Note: the PDK is modified. The flow below ran on ASAP7 with modified .lib files, in which the cells' delays, pin capacitances and power were randomly rescaled. The results are therefore not those of the original ASAP7. The other PDK files (.lef, .gds, wire RC) are unchanged.

[config.mk]
export PLATFORM = asap7
export DESIGN_NAME = demux1_to_8_reg
export DESIGN_NICKNAME = d
export VERILOG_FILES = /design/src/rtl/demux1_to_8_reg.sv
export SDC_FILE = /design/constraint.sdc
export NUM_CORES = 1
export LEC_CHECK = 0
export BUFFER_PORTS_ARGS = -buffer_cell BUFx2_ASAP7_75t_R
export CORE_MARGIN = 2
export CORE_UTILIZATION = 25
export CORNER = TC
export CTS_BUF_LIST = BUFx4_ASAP7_75t_R BUFx8_ASAP7_75t_R
export CTS_CLUSTER_SIZE = 16
export DETAILED_ROUTE_END_ITERATION = 12
export GPL_TIMING_DRIVEN = 0
export SETUP_SLACK_MARGIN = 10.0
export SKIP_CTS_REPAIR_TIMING = 1
export SLEW_MARGIN = 20
export SYNTH_ARGS = -nofsm -noshare
export SYNTH_HDL_FRONTEND = slang
export SYNTH_SLANG_ARGS = --single-unit
export TC_NLDM_LIB_FILES = /design/modified/asap7sc7p5t_AO_RVT_TT_nldm_211120.lib /design/modified/asap7sc7p5t_INVBUF_RVT_TT_nldm_220122.lib /design/modified/asap7sc7p5t_OA_RVT_TT_nldm_211120.lib /design/modified/asap7sc7p5t_SIMPLE_RVT_TT_nldm_211120.lib /design/modified/asap7sc7p5t_SEQ_RVT_TT_nldm_220123.lib
export TNS_END_PERCENT = 10
[constraint.sdc]
# times in ps, capacitances in fF
create_clock -name clk -period 1260 [get_ports clk]
set_input_delay 252 -clock clk [delete_from_list [all_inputs] [get_ports clk]]
set_output_delay 252 -clock clk [all_outputs]
set_load 2 [all_outputs]
[src/rtl/demux1_to_8_reg.sv]
// Registered 1-to-8 demultiplexer with per-channel valid/ack handshake and accept counter.
// Optional macro DEMUX8_OVERWRITE_EN: never backpressure, flag overwrites of unconsumed data in ovf.
module demux1_to_8_reg #(
  parameter int WIDTH   = 32,
  parameter int COUNT_W = 16
) (
  input  logic                 clk,
  input  logic                 rst,
  input  logic [WIDTH-1:0]     d_in,
  input  logic                 s2,
  input  logic                 s1,
  input  logic                 s0,
  input  logic                 in_valid,
  output logic                 in_ready,
  output logic [8*WIDTH-1:0]   z,
  output logic [7:0]           z_valid,
  input  logic [7:0]           z_ack,
  output logic [7:0]           ovf,
  output logic [COUNT_W-1:0]   accept_cnt
);

  logic [2:0]              sel;
  logic                    accept;
  logic [7:0][WIDTH-1:0]   data_q;
  logic [7:0]              valid_q;
  logic [7:0]              valid_d;
  logic [COUNT_W-1:0]      cnt_q;

  assign sel = {s2, s1, s0};

`ifdef DEMUX8_OVERWRITE_EN
  assign in_ready = 1'b1;
`else
  // An ack in the same cycle frees the slot, so a full channel can still take a new word.
  assign in_ready = ~valid_q[sel] | z_ack[sel];
`endif

  assign accept = in_valid & in_ready;

  // The set from an accept dominates the clear from an ack on the same channel.
  always_comb begin
    valid_d = valid_q & ~z_ack;
    if (accept) begin
      valid_d[sel] = 1'b1;
    end
  end

  always_ff @(posedge clk or posedge rst) begin
    if (rst) begin
      data_q  <= '0;
      valid_q <= '0;
      cnt_q   <= '0;
    end else begin
      valid_q <= valid_d;
      if (accept) begin
        data_q[sel] <= d_in;
        cnt_q       <= cnt_q + COUNT_W'(1);
      end
    end
  end

`ifdef DEMUX8_OVERWRITE_EN
  logic [7:0] ovf_q;

  // Sticky: only a word landing on unconsumed, un-acked data counts as a loss.
  always_ff @(posedge clk or posedge rst) begin
    if (rst) begin
      ovf_q <= '0;
    end else if (accept && valid_q[sel] && !z_ack[sel]) begin
      ovf_q[sel] <= 1'b1;
    end
  end

  assign ovf = ovf_q;
`else
  assign ovf = 8'h00;
`endif

  assign z          = data_q;
  assign z_valid    = valid_q;
  assign accept_cnt = cnt_q;

endmodule

[asap7_excerpts/config.mk]
# Excerpt of asap7/config.mk
# A value set with ?= is a default, which the design's own settings replace.
export DONT_USE_CELLS          = *x1p*_ASAP7* *xp*_ASAP7*
export DONT_USE_CELLS          += SDF* ICG*
export MIN_ROUTING_LAYER       ?= M2
export MIN_CLK_ROUTING_LAYER   ?= M4
export MAX_ROUTING_LAYER       ?= M7
[asap7_excerpts/tech.lef]
# Excerpt of asap7/lef/asap7_tech_1x_201209.lef
LAYER M2
  TYPE ROUTING ;
  DIRECTION HORIZONTAL ;
  WIDTH 0.018 ;
  PITCH 0.045 0.036 ;
END M2
LAYER M3
  TYPE ROUTING ;
  DIRECTION VERTICAL ;
  PITCH 0.036 ;
  WIDTH 0.018 ;
END M3
LAYER M4
  TYPE ROUTING ;
  DIRECTION HORIZONTAL ;
  PITCH 0.048 ;
  WIDTH 0.024 ;
END M4
LAYER M5
  TYPE ROUTING ;
  DIRECTION VERTICAL ;
  PITCH 0.048 ;
  WIDTH 0.024 ;
END M5
LAYER M6
  TYPE ROUTING ;
  DIRECTION HORIZONTAL ;
  PITCH 0.064 ;
  WIDTH 0.032 ;
END M6
LAYER M7
  TYPE ROUTING ;
  DIRECTION VERTICAL ;
  PITCH 0.064 ;
  WIDTH 0.032 ;
  TYPE ROUTING ;
  DIRECTION VERTICAL ;
END M7
# Excerpt of asap7/lef/asap7sc7p5t_28_R_1x_220121a.lef
SITE asap7sc7p5t
  CLASS CORE ;
  SIZE 0.054 BY 0.270 ;
END asap7sc7p5t
[asap7_excerpts/setRC.tcl]
# Excerpt of asap7/setRC.tcl
# Resistance in kohm and capacitance in fF, per um of wire. Final timing uses extracted values instead.
set_layer_rc -layer M2 -resistance 4.62311E-02 -capacitance 1.84542E-01
set_layer_rc -layer M3 -resistance 3.63251E-02 -capacitance 1.53955E-01
set_layer_rc -layer M4 -resistance 2.03083E-02 -capacitance 1.89434E-01
set_layer_rc -layer M5 -resistance 1.93005E-02 -capacitance 1.71593E-01
set_layer_rc -layer M6 -resistance 1.18619E-02 -capacitance 1.76146E-01
set_layer_rc -layer M7 -resistance 1.25311E-02 -capacitance 1.47030E-01
set_wire_rc -signal -resistance 3.23151E-02 -capacitance 1.73323E-01
set_wire_rc -clock -resistance 5.13971E-02 -capacitance 1.44549E-01
[asap7_excerpts/modified/cells.lib]
/* Modified .lib (not the original ASAP7 values) */
/* An excerpt, not the whole library; the values are the modified ones that the flow read. It holds,
   for a selection of cell families, the type with the most total area after synthesis of the first
   run. Some cells of the worst setup path after layout of the first run are included. Delay tables
   are given for some arcs of that path, cut to the rows and columns near its slews and loads. Where
   several tables fit an arc's edges, the slowest sets its delay; tables that set no delay on this
   path are left out. The other tables are samples, cut to their first index points. All files have
   the units and conditions of the first. Everything else is left out. */
/* /design/modified/asap7sc7p5t_AO_RVT_TT_nldm_211120.lib (modified) */
library (asap7sc7p5t_AO_RVT_TT_nldm_211120) {
  delay_model : table_lookup;
  capacitive_load_unit (1,ff);
  leakage_power_unit : "1pW";
  time_unit : "1ps";
  voltage_unit : "1V";
  input_threshold_pct_fall : 50;
  input_threshold_pct_rise : 50;
  nom_voltage : 0.7;
  output_threshold_pct_fall : 50;
  output_threshold_pct_rise : 50;
  slew_lower_threshold_pct_fall : 10;
  slew_lower_threshold_pct_rise : 10;
  slew_upper_threshold_pct_fall : 90;
  slew_upper_threshold_pct_rise : 90;
  lu_table_template (delay_template_7x7_x1) {
    variable_1 : input_net_transition;
    variable_2 : total_output_net_capacitance;
  }
  cell (AO33x2_ASAP7_75t_R) {
    area : 0.1458;
    pin (Y) {
      direction : output;
      function : "(A1 * A2 * A3) + (B1 * B2 * B3)";
      timing () {
        related_pin : "A1";
        timing_sense : positive_unate;
        timing_type : combinational;
        when : "(A2 * A3 * B1 * B2 * !B3)";
        cell_fall (delay_template_7x7_x1) {
          index_1 ("20, 40");
          index_2 ("1.44, 2.88");
          values ( \
            "41.4277, 45.468", \
            "46.2572, 50.3137" \
          );
        }
      }
    }
    pin (A1) {
      direction : input;
      capacitance : 0.512394;
      rise_capacitance : 0.507321;
      fall_capacitance : 0.512394;
    }
    pin (A2) {
      direction : input;
      capacitance : 0.446125;
      rise_capacitance : 0.446125;
      fall_capacitance : 0.44307;
    }
    pin (A3) {
      direction : input;
      capacitance : 0.480652;
      rise_capacitance : 0.480652;
      fall_capacitance : 0.47709;
    }
    pin (B1) {
      direction : input;
      capacitance : 0.546464;
      rise_capacitance : 0.54608;
      fall_capacitance : 0.546464;
    }
    pin (B2) {
      direction : input;
      capacitance : 0.486604;
      rise_capacitance : 0.486604;
      fall_capacitance : 0.479237;
    }
    pin (B3) {
      direction : input;
      capacitance : 0.508595;
      rise_capacitance : 0.508595;
      fall_capacitance : 0.50052;
    }
  }
  cell (AOI22x1_ASAP7_75t_R) {
    area : 0.1458;
    leakage_power () {
      value : 93.4613;
    }
    pin (Y) {
      direction : output;
      function : "(!A1 * !B1) + (!A1 * !B2) + (!A2 * !B1) + (!A2 * !B2)";
    }
    pin (A1) {
      direction : input;
      capacitance : 1.1141;
      rise_capacitance : 1.1141;
      fall_capacitance : 1.09584;
    }
    pin (A2) {
      direction : input;
      capacitance : 1.25369;
      rise_capacitance : 1.25363;
      fall_capacitance : 1.25369;
    }
    pin (B1) {
      direction : input;
      capacitance : 1.01655;
      rise_capacitance : 1.01655;
      fall_capacitance : 1.01557;
    }
    pin (B2) {
      direction : input;
      capacitance : 1.1662;
      rise_capacitance : 1.15163;
      fall_capacitance : 1.1662;
    }
  }
}
/* /design/modified/asap7sc7p5t_INVBUF_RVT_TT_nldm_220122.lib (modified) */
library (asap7sc7p5t_INVBUF_RVT_TT_nldm_211120) {
  lu_table_template (delay_template_7x7_x1) {
    variable_1 : input_net_transition;
    variable_2 : total_output_net_capacitance;
  }
  cell (BUFx2_ASAP7_75t_R) {
    area : 0.0729;
    leakage_power () {
      value : 90.0412;
    }
    pin (Y) {
      direction : output;
      function : "A";
      timing () {
        related_pin : "A";
        timing_sense : positive_unate;
        timing_type : combinational;
        cell_rise (delay_template_7x7_x1) {
          index_1 ("5, 10, 20");
          index_2 ("5.76, 11.52");
          values ( \
            "20.7024, 29.732", \
            "22.1371, 31.113", \
            "24.5974, 33.5711" \
          );
        }
        cell_fall (delay_template_7x7_x1) {
          index_1 ("5, 10, 20");
          index_2 ("1.44, 2.88");
          values ( \
            "14.4058, 16.7838", \
            "15.7204, 18.1153", \
            "18.5908, 20.9189" \
          );
        }
      }
    }
    pin (A) {
      direction : input;
      capacitance : 0.598392;
      rise_capacitance : 0.598392;
      fall_capacitance : 0.598338;
    }
  }
  cell (BUFx6f_ASAP7_75t_R) {
    area : 0.1458;
    pin (Y) {
      direction : output;
      function : "A";
      timing () {
        related_pin : "A";
        timing_sense : positive_unate;
        timing_type : combinational;
        cell_rise (delay_template_7x7_x1) {
          index_1 ("20, 40");
          index_2 ("5.76, 11.52");
          values ( \
            "17.2631, 20.571", \
            "21.2087, 24.553" \
          );
        }
      }
    }
    pin (A) {
      direction : input;
      capacitance : 1.34721;
      rise_capacitance : 1.34589;
      fall_capacitance : 1.34721;
    }
  }
  cell (INVx1_ASAP7_75t_R) {
    area : 0.04374;
    leakage_power () {
      value : 38.3691;
    }
    pin (Y) {
      direction : output;
      function : "!A";
    }
    pin (A) {
      direction : input;
      capacitance : 0.781109;
      rise_capacitance : 0.781109;
      fall_capacitance : 0.780755;
    }
  }
  cell (INVx4_ASAP7_75t_R) {
    area : 0.08748;
    pin (Y) {
      direction : output;
      function : "!A";
      timing () {
        related_pin : "A";
        timing_sense : negative_unate;
        timing_type : combinational;
        cell_fall (delay_template_7x7_x1) {
          index_1 ("10, 20");
          index_2 ("2.88, 5.76");
          values ( \
            "7.46764, 10.0265", \
            "9.78429, 13.1917" \
          );
        }
      }
    }
    pin (A) {
      direction : input;
      capacitance : 2.94393;
      rise_capacitance : 2.94349;
      fall_capacitance : 2.94393;
    }
  }
}
/* /design/modified/asap7sc7p5t_OA_RVT_TT_nldm_211120.lib (modified) */
library (asap7sc7p5t_OA_RVT_TT_nldm_211120) {
  lu_table_template (delay_template_7x7_x1) {
    variable_1 : input_net_transition;
    variable_2 : total_output_net_capacitance;
  }
  power_lut_template (power_template_7x7_x1) {
    variable_1 : input_transition_time;
    variable_2 : total_output_net_capacitance;
  }
  cell (OA21x2_ASAP7_75t_R) {
    area : 0.10206;
    leakage_power () {
      value : 78.2417;
    }
    pin (Y) {
      direction : output;
      function : "(A1 * B) + (A2 * B)";
      timing () {
        related_pin : "A1";
        timing_sense : positive_unate;
        timing_type : combinational;
        cell_rise (delay_template_7x7_x1) {
          index_1 ("5, 10, 20");
          index_2 ("1.44, 2.88");
          values ( \
            "20.8246, 24.4656", \
            "22.3261, 25.9646", \
            "25.5943, 29.1776" \
          );
        }
      }
      internal_power () {
        related_pin : "B";
        when : "(!A1 * A2)";
        rise_power (power_template_7x7_x1) {
          index_1 ("5, 10");
          index_2 ("1.44, 2.88, 5.76");
          values ( \
            "0.152752, 0.160134, 0.167623", \
            "0.149496, 0.156655, 0.164336" \
          );
        }
      }
    }
    pin (A1) {
      direction : input;
      capacitance : 0.582418;
      rise_capacitance : 0.574502;
      fall_capacitance : 0.582418;
    }
    pin (A2) {
      direction : input;
      capacitance : 0.614136;
      rise_capacitance : 0.61312;
      fall_capacitance : 0.614136;
    }
    pin (B) {
      direction : input;
      capacitance : 0.601287;
      rise_capacitance : 0.601287;
      fall_capacitance : 0.593367;
    }
  }
}
/* /design/modified/asap7sc7p5t_SIMPLE_RVT_TT_nldm_211120.lib (modified) */
library (asap7sc7p5t_SIMPLE_RVT_TT_nldm_211120) {
  lu_table_template (delay_template_7x7_x1) {
    variable_1 : input_net_transition;
    variable_2 : total_output_net_capacitance;
  }
  power_lut_template (power_template_7x7_x1) {
    variable_1 : input_transition_time;
    variable_2 : total_output_net_capacitance;
  }
  cell (AND2x2_ASAP7_75t_R) {
    area : 0.08748;
    leakage_power () {
      value : 56.9187;
    }
    pin (Y) {
      direction : output;
      function : "(A * B)";
    }
    pin (A) {
      direction : input;
      capacitance : 0.63799;
      rise_capacitance : 0.63799;
      fall_capacitance : 0.620536;
    }
    pin (B) {
      direction : input;
      capacitance : 0.694745;
      rise_capacitance : 0.694353;
      fall_capacitance : 0.694745;
    }
  }
  cell (AND4x1_ASAP7_75t_R) {
    area : 0.10206;
    pin (Y) {
      direction : output;
      function : "(A * B * C * D)";
      timing () {
        related_pin : "B";
        timing_sense : positive_unate;
        timing_type : combinational;
        cell_rise (delay_template_7x7_x1) {
          index_1 ("10, 20, 40");
          index_2 ("1.44, 2.88");
          values ( \
            "31.8906, 38.5932", \
            "33.9753, 40.6682", \
            "38.236, 44.8197" \
          );
        }
      }
    }
    pin (A) {
      direction : input;
      capacitance : 0.784898;
      rise_capacitance : 0.783371;
      fall_capacitance : 0.784898;
    }
    pin (B) {
      direction : input;
      capacitance : 0.729328;
      rise_capacitance : 0.729328;
      fall_capacitance : 0.714343;
    }
    pin (C) {
      direction : input;
      capacitance : 0.725081;
      rise_capacitance : 0.725081;
      fall_capacitance : 0.707639;
    }
    pin (D) {
      direction : input;
      capacitance : 0.749468;
      rise_capacitance : 0.749468;
      fall_capacitance : 0.732339;
    }
  }
  cell (NAND2x1_ASAP7_75t_R) {
    area : 0.08748;
    leakage_power () {
      value : 58.3907;
    }
    pin (Y) {
      direction : output;
      function : "(!A) + (!B)";
      timing () {
        related_pin : "A";
        timing_sense : negative_unate;
        timing_type : combinational;
        cell_rise (delay_template_7x7_x1) {
          index_1 ("5, 10, 20");
          index_2 ("0.72, 1.44, 2.88");
          values ( \
            "7.67905, 9.87256, 14.1509", \
            "8.94845, 11.214, 15.478", \
            "11.6555, 13.8783, 18.1952" \
          );
        }
      }
    }
    pin (A) {
      direction : input;
      capacitance : 1.01989;
      rise_capacitance : 1.01989;
      fall_capacitance : 0.98259;
    }
    pin (B) {
      direction : input;
      capacitance : 1.02004;
      rise_capacitance : 1.01851;
      fall_capacitance : 1.02004;
    }
  }
  cell (NOR2x1_ASAP7_75t_R) {
    area : 0.08748;
    leakage_power () {
      value : 29.5426;
    }
    pin (Y) {
      direction : output;
      function : "(!A * !B)";
      timing () {
        related_pin : "A";
        timing_sense : negative_unate;
        timing_type : combinational;
        cell_rise (delay_template_7x7_x1) {
          index_1 ("5, 10, 20");
          index_2 ("0.72, 1.44");
          values ( \
            "6.55228, 8.53302", \
            "7.6138, 9.61018", \
            "9.2992, 11.5207" \
          );
        }
      }
    }
    pin (A) {
      direction : input;
      capacitance : 1.04141;
      rise_capacitance : 1.00229;
      fall_capacitance : 1.04141;
    }
    pin (B) {
      direction : input;
      capacitance : 1.05787;
      rise_capacitance : 1.05787;
      fall_capacitance : 1.0553;
    }
  }
  cell (OR3x1_ASAP7_75t_R) {
    area : 0.08748;
    leakage_power () {
      value : 33.5874;
    }
    pin (Y) {
      direction : output;
      function : "(A) + (B) + (C)";
      timing () {
        related_pin : "A";
        timing_sense : positive_unate;
        timing_type : combinational;
        cell_rise (delay_template_7x7_x1) {
          index_1 ("5, 10, 20");
          index_2 ("0.72, 1.44");
          values ( \
            "7.31759, 9.00075", \
            "8.23922, 9.9192", \
            "9.82047, 11.5045" \
          );
        }
      }
      internal_power () {
        related_pin : "C";
        rise_power (power_template_7x7_x1) {
          index_1 ("5, 10");
          index_2 ("0.72, 1.44");
          values ( \
            "0.0937004, 0.0976208", \
            "0.0902457, 0.0940932" \
          );
        }
      }
    }
    pin (A) {
      direction : input;
      capacitance : 0.603339;
      rise_capacitance : 0.603339;
      fall_capacitance : 0.6012;
    }
    pin (B) {
      direction : input;
      capacitance : 0.564123;
      rise_capacitance : 0.552578;
      fall_capacitance : 0.564123;
    }
    pin (C) {
      direction : input;
      capacitance : 0.564415;
      rise_capacitance : 0.551792;
      fall_capacitance : 0.564415;
    }
  }
  cell (TIEHIx1_ASAP7_75t_R) {
    area : 0.04374;
    leakage_power () {
      value : 0.482258;
    }
    pin (H) {
      direction : output;
      function : "1";
    }
  }
  cell (XNOR2x2_ASAP7_75t_R) {
    area : 0.16038;
    leakage_power () {
      value : 92.2494;
    }
    pin (Y) {
      direction : output;
      function : "(A * B) + (!A * !B)";
      timing () {
        related_pin : "A";
        timing_sense : positive_unate;
        timing_type : combinational;
        when : "B";
        cell_rise (delay_template_7x7_x1) {
          index_1 ("5, 10");
          index_2 ("1.44, 2.88");
          values ( \
            "12.9596, 15.1467", \
            "13.6429, 15.8297" \
          );
        }
      }
    }
    pin (A) {
      direction : input;
      capacitance : 1.00183;
      rise_capacitance : 0.997445;
      fall_capacitance : 1.00183;
    }
    pin (B) {
      direction : input;
      capacitance : 0.968558;
      rise_capacitance : 0.968558;
      fall_capacitance : 0.860843;
    }
  }
}
/* /design/modified/asap7sc7p5t_SEQ_RVT_TT_nldm_220123.lib (modified) */
library (asap7sc7p5t_SEQ_RVT_TT_nldm_220123) {
  lu_table_template (delay_template_7x7) {
    variable_1 : input_net_transition;
    variable_2 : total_output_net_capacitance;
  }
  power_lut_template (passive_power_template_7x1) {
    variable_1 : input_transition_time;
  }
  cell (DFFASRHQNx1_ASAP7_75t_R) {
    area : 0.37908;
    leakage_power () {
      value : 129.85;
    }
    pin (QN) {
      direction : output;
      function : "IQN";
      timing () {
        related_pin : "CLK";
        timing_sense : non_unate;
        timing_type : rising_edge;
        cell_rise (delay_template_7x7) {
          index_1 ("5, 10, 20");
          index_2 ("0.72, 1.44, 2.88");
          values ( \
            "36.9259, 40.6603, 46.8012", \
            "38.1677, 41.9008, 48.0459", \
            "40.5836, 44.3292, 50.4676" \
          );
        }
      }
    }
    pin (CLK) {
      direction : input;
      capacitance : 0.416609;
      rise_capacitance : 0.416609;
      fall_capacitance : 0.414986;
      internal_power () {
        when : "(!D * !RESETN * !SETN * !QN)";
        rise_power (passive_power_template_7x1) {
          index_1 ("5, 10");
          values ( \
            "0.280365, 0.277313" \
          );
        }
      }
    }
    pin (D) {
      direction : input;
      capacitance : 0.505511;
      rise_capacitance : 0.505511;
      fall_capacitance : 0.50288;
    }
    pin (RESETN) {
      direction : input;
      capacitance : 0.665811;
      rise_capacitance : 0.665811;
      fall_capacitance : 0.663592;
    }
    pin (SETN) {
      direction : input;
      capacitance : 0.971505;
      rise_capacitance : 0.969516;
      fall_capacitance : 0.971505;
    }
    ff (IQN,IQNN) {
      clear : "!SETN";
      clocked_on : "CLK";
      next_state : "!D";
      preset : "!RESETN";
    }
  }
}
(results with the modified .lib)
# Use of the excerpt's cells after synthesis of the first run
[synth_cells_by_type]
columns = ["lib_cell", "count", "total_area_um2"]
rows = [
  ["DFFASRHQNx1", 280, 106.142],
  ["OA21x2", 192, 19.596],
  ["OR3x1", 203, 17.758],
  ["INVx1", 290, 12.685],
  ["AOI22x1", 65, 9.477],
  ["BUFx2", 99, 7.217],
  ["NOR2x1", 67, 5.861],
  ["XNOR2x2", 15, 2.406],
  ["AND2x2", 11, 0.962],
  ["NAND2x1", 9, 0.787],
  ["BUFx6f", 2, 0.292],
  ["AO33x2", 1, 0.146],
  ["AND4x1", 1, 0.102],
  ["INVx4", 1, 0.087],
  ["TIEHIx1", 1, 0.044],
  ["other types (13)", 65, 7.684],
  ["all cells", 1302, 191.246],
]

# Cell delays on the worst setup path of the routed design of the first run
# Loads are pin plus wire capacitance. Wire resistance can move a delay away from a plain table lookup.
[layout_path_start]
path_type = "in2out"
input_arrival_ps = 252.0
[layout_arcs]
columns = ["lib_cell", "pins", "edge_in_out", "input_wire_delay_ps", "input_transition_ps", "output_load_fF", "arc_delay_ps"]
rows = [
  ["BUFx2", "A->Y", "rise->rise", 0.1, 0.2, 6.11, 19.6],
  ["INVx1", "A->Y", "rise->fall", 0.7, 24.9, 4.00, 23.7],
  ["AO33x2", "A1->Y", "fall->fall", 0.3, 32.9, 0.94, 43.1],
  ["AOI221x1", "C->Y", "fall->rise", 0.1, 13.1, 0.99, 15.9],
  ["AND4x1", "B->Y", "rise->rise", 0.1, 22.2, 2.05, 37.2],
  ["BUFx6f", "A->Y", "rise->rise", 0.3, 25.5, 10.80, 20.4],
  ["INVx4", "A->Y", "rise->fall", 1.6, 17.8, 4.07, 10.3],
  ["BUFx2", "A->Y", "fall->fall", 0.8, 12.3, 2.28, 17.7],
]
[layout_capture]
t_arrival_ps = 444.0
t_required_ps = 1008.0
setup_slack_ps = 564.0

(results with the modified .lib)
==> run_results.csv, run 1 <==
group,metric,value,unit
route,wl_per_cell,3.07,um
floorplan,die_h,31.7,um
yosys,ys_seq_area_share,55.5,%
route,routed_wl,6750,um
timing,final-hold-violation-count,0,
yosys,ys_warn_count,1,
job,cap_violations,0,
worst_setup_path,reg2reg_depth,9,
route,vias_per_cell,6.74,
min_path,hp-class,"reg -> reg",
power_and_ir_drop,power_per_cell_area,3890,mW/mm2
final_layout,postLayoutCellArea,243,um2
global_routing,grt_remaining_overflow,0,
yosys,synthesis.area,191,um2
clock_tree,htreeDepth,2,
clock_tree,cts_buffers,34,
yosys,synthFlopType,"DFFASRHQNx1",
worst_setup_path,worstPathArrival,444,ps
clock_tree,clock_latency,65,ps
timing,slew_violations,0,
route,drtIter0Drc,413,
worst_setup_path,start_kind,"input pin",
global_routing,first_global_vias,13100,
status,outcome,"finished clean",
placed_design,dp_hpwl,5130,um
final_layout,area_growth,27.0,%
worst_setup_path,setup.worst_path.start,"s1",
final_layout,diodes,0,
timing,tightest_slew,87.2,ps
floorplan,dieArea,0.00100,mm2
worst_setup_path,rr_startpoint,"z_valid[7]",
floorplan,io-pin-count,335,
timing,rsz0062_at_grt,"false",
route,via_count,14800,
yosys,avgSynthCellArea,0.147,um2
route,m3_length,3040,um
worst_setup_path,reg2reg_to,"z[93]",
final_layout,post-route-util,32.3,%
final_layout,final_common_cell,"BUFx2",
route,ant_nets,0,
placed_design,gp_congestion,0.558,
floorplan,fp-row-count,101,
min_path,whs_endpoint,"z[242]",
route,wl_m2,2500,um
final_layout,nets,1969,
timing,maxSlewHeadroom,72.8,%
worst_setup_path,path_class,"in -> out",
global_routing,grt_pass1_wl,9300,um
global_routing,grt_max_degree,54,
yosys,synth_cell_type_count,28,
worst_setup_path,critPathMaxFanout,9,
yosys,synth_cells,1302,
timing,setup_viol,0,
yosys,ys_ff_latch,280,
timing,period_minus_slack,696,ps
route,dr.pass1.iters,4,
min_path,whs_path_depth,1,
floorplan,coreArea,752,um2
global_routing,grt_usage,7.80,%
worst_setup_path,critPathCaptureType,"primary output",
route,route.m4.wl,912,um
timing,fmax,1440,MHz
placed_design,place_area,235,um2
yosys,async_reset_ff_share,100,%
clock_tree,cts_tree,"done",
power_and_ir_drop,ir_worst_vdd,1.09,mV
clock_tree,clockBufferDepth,3,
min_path,min-delay-start,"z[242]",
timing,finalSetupTns,0,ps
clock_tree,cts_root_buffer,"BUFx8",
power_and_ir_drop,cellLeakagePower,0.0862,uW
floorplan,die_w,31.7,um
clock_tree,clkSlewWorstSetupHoldPaths,12,ps
timing,final.setup_skew,4.05,ps
worst_setup_path,worstPathRequired,1008,ps
power_and_ir_drop,power,946,uW
final_layout,mostFrequentLayoutCells,"392 x BUFx2, 298 x INVx1, 280 x DFFASRHQNx1, 280 x TIEHIx1, 203 x OR3x1",
placed_design,numPortBuffers,293,
route,drc,0,
timing,finalCritPeriodShare,55.2,%
clock_tree,cts_sinks,280,
final_layout,drive_above_1_share,36.5,%
worst_setup_path,r2r_slack,979,ps
floorplan,initial_utilization,25.4,%
-- registers in the layout (all words and copies together) (netlist names) --
| register | cells |
|---|---|
| z | 256 |
| accept_cnt | 16 |
| z_valid | 8 |
-- how the worst max path moves through the flow --
stage / endpoint / slack [ps] / cells past startpoint
after floorplan: accept_cnt[0] / 294 / 1
after global placement: z[41] / 17 / 2
after detailed placement: in_ready / 566 / 8
after CTS: in_ready / 566 / 8
after global routing: in_ready / 556 / 8
final: in_ready / 564 / 8
-- per-stage QoR --
stage	hold WS (ps)	worst slack (ps)	cells
finish	43.2	564	2200
global route	44.5	556	2200
global placement	43.3	17.5	2134
CTS	43.5	566	2200
floorplan	42.2	294	1588
detailed placement	43.4	566	2140
-- metal layers --
metal,part of all wire (%),GRT usage (%),vias to the layer above
M7,0,0,-
M6,0.044,0,0
M5,4.3,1.94,4
M4,14,4.10,258
M3,45,15.0,1206
M2,37,17.3,8311
M1,-,-,5048
-- cell families (layout without fill, tap and decap cells) --
group,count (synthesis),count (layout),share of synthesized area (%)
flops,280,280,55.5
simple gates,314,314,14.7
buf+inv,417,776,12.4
other cells,2,288,0.0457
compound gates,274,274,16.2
xor+xnor,15,15,1.26
-- worst max-delay path: stages --
cell and delay (ps):
BUFx2 20, INVx1 24, AO33x2 43, AOI221x1 16, AND4x1 37, BUFx6f 20
INVx4 10, BUFx2 18
-- cell usage after synthesis (all sizes together), types with 2 or more instances --
master     number  area (um2)
OR2             4       0.350
NOR2           71        6.44
INV           292        12.8
AO21            9       0.787
NAND2           9       0.787
OR5             4       0.467
OA21          192        19.6
OR4            10        1.02
BUF           125        10.8
OAI21           2       0.233
OA211           4       0.467
DFFASRHQN     280         106
XNOR2          15        2.41
AND2           12        1.11
AOI22          65        9.48
OR3           203        17.8
-- where the power goes --
group	internal (uW)	switching, uW
combinational	150	174
clock	134	94.8
sequential	358	34.6
-- cell type report --
type	instances	area, um2
repair buffers	299	23.8
tie cells	288	12.6
fillers	3624	510
clock inverters	16	0.831
clock buffers	44	7.19
flip-flops and latches	280	106
well taps	253	7.38
inverters	292	12.9
multi-input cells	603	61.4
plain buffers	125	10.8
Note: power is estimated with default switching activity, not from simulation.
==> run 2: changes to the inputs <==
Clock period 1260 ps to 560 ps, I/O delays scaled along.
(results with the modified .lib)
==> run 2 against run 1 <==
Net effect:
- sequential share of layout area up 0.14 points
- first-iteration DRC count fell by 12%
- largest cell class unchanged
- via count grew 2.0%
- sequential cell count did not move
- clock-buffer cell count grew 4
- clock power up 130%
- highest routed layer is now M5
==> run_results.csv, run 2 (synthesized netlist as in run 1, its figures left out) <==
group,metric,value,unit
status,outcome,"finished clean",
global_routing,grt_remaining_overflow,0,
clock_tree,clockBufferDepth,3,
global_routing,grt_max_degree,77,
timing,finalCritPeriodShare,73.8,%
final_layout,fill_cells,3633,
global_routing,first_global_vias,13400,
timing,period_minus_slack,414,ps
global_routing,grt_usage,7.88,%
clock_tree,htreeDepth,2,
floorplan,initial_utilization,25.4,%
power_and_ir_drop,power_per_cell_area,8850,mW/mm2
final_layout,drive_above_1_share,36.6,%
route,wl_per_cell,3.11,um
final_layout,diodes,0,
power_and_ir_drop,p_comb_share,34.0,%
job,cap_violations,0,
power_and_ir_drop,power,2140,uW
route,route.m4.wl,897,um
route,ant_nets,0,
route,wl_m2,2570,um
final_layout,final_common_cell,"BUFx2",
power_and_ir_drop,swShare,32.1,%
clock_tree,clock_latency,65,ps
min_path,hp-class,"reg -> reg",
final_layout,mostFrequentLayoutCells,"392 x BUFx2, 293 x INVx1, 280 x DFFASRHQNx1, 280 x TIEHIx1, 203 x OR3x1",
final_layout,largest_reg_flops,256,
timing,maxSlewHeadroom,43.7,%
floorplan,fp-row-count,101,
placed_design,place_ws,144,ps
route,via_count,15100,
worst_setup_path,critPathCaptureType,"primary output",
power_and_ir_drop,cellLeakagePower,0.0854,uW
timing,final.setup_skew,4.84,ps
floorplan,die_h,31.7,um
worst_setup_path,worstPathRequired,448,ps
timing,timing.hold.ws,43.3,ps
final_layout,seq_area,106,um2
route,routed_wl,6830,um
timing,slew_violations,0,
worst_setup_path,start_kind,"input pin",
power_and_ir_drop,p_sw,688,uW
clock_tree,cts_buffers,34,
timing,rsz0062_at_grt,"false",
worst_setup_path,worstPathArrival,302,ps
clock_tree,cts_sinks,280,
placed_design,dp.cells,2137,
worst_setup_path,r2r_slack,280,ps
power_and_ir_drop,seqPwrFrac,41.3,%
power_and_ir_drop,intPower,1460,uW
clock_tree,cts_root_buffer,"BUFx8",
placed_design,place_area,234,um2
floorplan,dieArea,0.00100,mm2
route,drc,0,
timing,tightest_slew,180,ps
clock_tree,clkSlewWorstSetupHoldPaths,12,ps
route,vias_per_cell,6.88,
placed_design,numPortBuffers,293,
power_and_ir_drop,pwr-share-clk,24.7,%
worst_setup_path,critPathMaxFanout,9,
final_layout,final_cells,2197,
final_layout,postLayoutCellArea,242,um2
timing,postLayoutSetupSlackWorst,146,ps
floorplan,coreArea,752,um2
final_layout,area_growth,26.6,%
worst_setup_path,path_class,"in -> out",
global_routing,grt_pass1_wl,9400,um
timing,setup_viol,0,
timing,fmax,2420,MHz
clock_tree,cts_tree,"done",
worst_setup_path,rr_startpoint,"z_valid[5]",
placed_design,dp_hpwl,5130,um
min_path,min-delay-start,"z[243]",
route,drtIter0Drc,362,
final_layout,multi_input_area,61.4,um2
final_layout,nets,1966,
floorplan,die_w,31.7,um
placed_design,gp_congestion,0.552,
timing,final-hold-violation-count,0,
power_and_ir_drop,ir_worst_vdd,2.32,mV
route,m3_length,3080,um
floorplan,io-pin-count,335,
worst_setup_path,setup.worst_path.start,"s1",
route,dr.pass1.iters,4,
-- run 2: cell count changes in the layout (fill, tap and decap cells not counted), sizes merged --
cell,before,now
INV,308,304
BUF,468,469
-- run 2: layout make-up --
type,instances,share of cell area [%]
buffer,125,4.47
clock buffer,48,3.14
clock inverter,12,0.265
inverter,292,5.34
multi-input combinational,603,25.3
sequential,280,43.8
tap,253,3.05
tie,288,5.20
timing repair buffer,296,9.36
-- run 2: worst paths after layout --
kind / to / cells after the start
max: in_ready / 8
min: z[243] / 1
max reg2reg: z[0] / 9
min reg2reg: z[243] / 1
max in group asynchronous: z[5] / 3
min in group asynchronous: z[247] / 2
-- run 2: metrics by stage --
step	utilization (%)	TNS, ps
6_report	32.2	0
5_1_grt	32.2	0
4_1_cts	32.2	0
3_5_place_dp	31.1	0
3_3_place_gp	30.9	-12255
2_1_floorplan	-	0
-- run 2: per-layer routing --
layer | GRT usage, % | share of wire, %
M3 | 15.0 | 45
M6 | 0 | 0
M4 | 3.99 | 13
M2 | 17.8 | 38
M7 | 0 | 0
M5 | 1.98 | 4.2
-- run 2: critical path: stages --
cell,delay (ps)
BUFx2,19
INVx1,23
AO33x2,43
AOI221x1,15
AND4x1,36
BUFx6f,21
INVx4,10
BUFx2,18
-- run 2: power groups by stage --
stage / clock, uW / sequential [uW] / combinational, uW
6_report: 530 / 885 / 729
5_1_grt: 560 / 892 / 769
4_1_cts: 537 / 885 / 740
3_5_place_dp: 0 / 895 / 736
3_3_place_gp: 0 / 899 / 729
2_1_floorplan: 0 / 889 / 433
==> run 3: changes to the inputs <==
Clock period 560 ps to 340 ps, I/O delays scaled along.
(results with the modified .lib)
==> run 3 against run 2 <==
Net effect:
- final cell count up 0.18%
- utilization rose by 0.083 points
- sequential cell count stayed put
- clock skew decreased by 1.3 ps
- global-route usage decreased by 0.087 points
- highest routed layer unchanged
==> run_results.csv, run 3 (synthesized netlist as in run 1, its figures left out) <==
group,metric,value,unit
global_routing,grt_max_degree,88,
timing,postLayoutSetupSlackWorst,16.9,ps
timing,slew_violations,0,
clock_tree,htreeDepth,2,
timing,final-hold-violation-count,0,
power_and_ir_drop,intPower,2390,uW
timing,finalCritPeriodShare,95.0,%
final_layout,nets,1968,
worst_setup_path,worstPathRequired,272,ps
power_and_ir_drop,power_per_cell_area,14500,mW/mm2
final_layout,diodes,0,
placed_design,dp_hpwl,5090,um
route,via_count,15100,
global_routing,grt_pass1_wl,9330,um
worst_setup_path,max_stage_delay,37,ps
route,vias_per_cell,6.85,
worst_setup_path,setup.worst_path.start,"s2",
floorplan,io-pin-count,335,
floorplan,die_w,31.7,um
worst_setup_path,crit_chain,"BUFx2 > AND2x2 > AO33x2 > AOI221x1 > AND4x1 > BUFx6f > INVx4 > BUFx2",
global_routing,first_global_vias,13300,
floorplan,coreArea,752,um2
timing,setup_viol,0,
clock_tree,clkSlewWorstSetupHoldPaths,11,ps
route,drc,0,
timing,tightest_slew,242,ps
worst_setup_path,cp_top_family,"buffers and inverters",
timing,fmax,3090,MHz
clock_tree,clock_latency,64,ps
min_path,min-delay-start,"z_ack[5]",
route,drtIter0Drc,362,
job,cap_violations,0,
placed_design,place_ws,-16.8,ps
power_and_ir_drop,p_sw,1140,uW
worst_setup_path,rr_startpoint,"z_valid[7]",
route,dr.pass1.iters,4,
timing,finalSetupTns,0,ps
final_layout,drive_above_1_share,36.7,%
floorplan,die_h,31.7,um
clock_tree,cts_root_buffer,"BUFx8",
timing,period_minus_slack,323,ps
final_layout,mostFrequentLayoutCells,"392 x BUFx2, 294 x INVx1, 280 x DFFASRHQNx1, 280 x TIEHIx1, 203 x OR3x1",
final_layout,seq_area,106,um2
worst_setup_path,worstPathArrival,255,ps
power_and_ir_drop,p_comb_share,34.0,%
placed_design,gp_congestion,0.549,
worst_setup_path,cp.depth,8,
final_layout,multi_input_area,61.4,um2
route,wl_per_cell,3.06,um
clock_tree,cts_buffers,35,
placed_design,place_area,234,um2
min_path,whs_path_depth,2,
final_layout,area_growth,26.9,%
min_path,hp-class,"in -> reg",
final_layout,postLayoutCellArea,243,um2
worst_setup_path,cp_slowest_cell,"AND4x1",
clock_tree,clockBufferDepth,3,
floorplan,dieArea,0.00100,mm2
worst_setup_path,reg2reg_depth,9,
floorplan,initial_utilization,25.4,%
worst_setup_path,start_kind,"input pin",
final_layout,fill_cells,3598,
worst_setup_path,critPathCaptureType,"primary output",
global_routing,grt_remaining_overflow,0,
worst_setup_path,crit_top_cell,"BUFx2",
worst_setup_path,path_class,"in -> out",
power_and_ir_drop,seqPwrFrac,41.3,%
timing,rsz0062_at_grt,"false",
clock_tree,cts_tree,"done",
timing,timing.hold.ws,15.3,ps
route,routed_wl,6750,um
power_and_ir_drop,pwr-share-clk,24.7,%
clock_tree,cts_sinks,280,
worst_setup_path,crit_buf_inv,4,
status,outcome,"finished clean",
power_and_ir_drop,swShare,32.3,%
route,ant_nets,0,
global_routing,grt_usage,7.79,%
final_layout,largest_reg_flops,256,
final_layout,final_common_cell,"BUFx2",
timing,maxSlewHeadroom,24.4,%
power_and_ir_drop,cellLeakagePower,0.0860,uW
placed_design,numPortBuffers,293,
power_and_ir_drop,ir_worst_vdd,4.08,mV
worst_setup_path,critPathMaxFanout,9,
timing,final.setup_skew,3.53,ps
floorplan,fp-row-count,101,
==> run 3: final cells by class <==
| type | count | area share, % |
|---|---|---|
| sequential | 280 | 43.7 |
| multi-input combinational | 603 | 25.3 |
| timing repair buffer | 297 | 9.52 |
| inverter | 292 | 5.35 |
| tie | 288 | 5.19 |
| buffer | 125 | 4.46 |
| clock buffer | 46 | 3.04 |
| tap | 253 | 3.04 |
| clock inverter | 17 | 0.402 |
==> run 3: worst paths after layout <==
kind	to	slack (ps)
max reg2reg	z[91]	58
max in group asynchronous	z[99]	147
max	in_ready	17
min reg2reg	z[184]	43
min in group asynchronous	z[247]	25
min	z_valid[5]	15
==> run 3: power by group through the flow <==
stage / Sequential, uW / Clock [uW] / Combinational [uW]
4_1_cts: 1460 / 885 / 1210
3_3_place_gp: 1480 / 0 / 1200
2_1_floorplan: 1460 / 0 / 714
6_report: 1460 / 874 / 1200
5_1_grt: 1470 / 923 / 1270
3_5_place_dp: 1480 / 0 / 1210
==> run 3: stage by stage <==
stage / power (uW) / std cells / utilization, %
finish: 3530 / 2201 / 32.3
global route: 3660 / 2201 / 32.3
CTS: 3560 / 2200 / 32.2
detailed placement: 2680 / 2137 / 31.1
global placement: 2680 / 2134 / 30.9
floorplan: 2180 / 1588 / -
==> run 3: worst reg2reg max path, stage delays in order, from the launching register on <==
cell and delay (ps):
DFFASRHQNx1 51, NAND2x1 13, OA211x2 26, OR3x1 9
AND4x1 35, BUFx6f 21, BUFx2 32, BUFx2 43
OR3x1 19, OA21x2 20
==> run 3: routing by layer <==
metal	wire length (um)	GRT usage, %	vias up
M7	0	0	-
M6	0	0	0
M5	276	1.88	0
M4	859	3.73	250
M3	3060	14.9	1163
M2	2560	17.8	8605
M1	-	-	5048
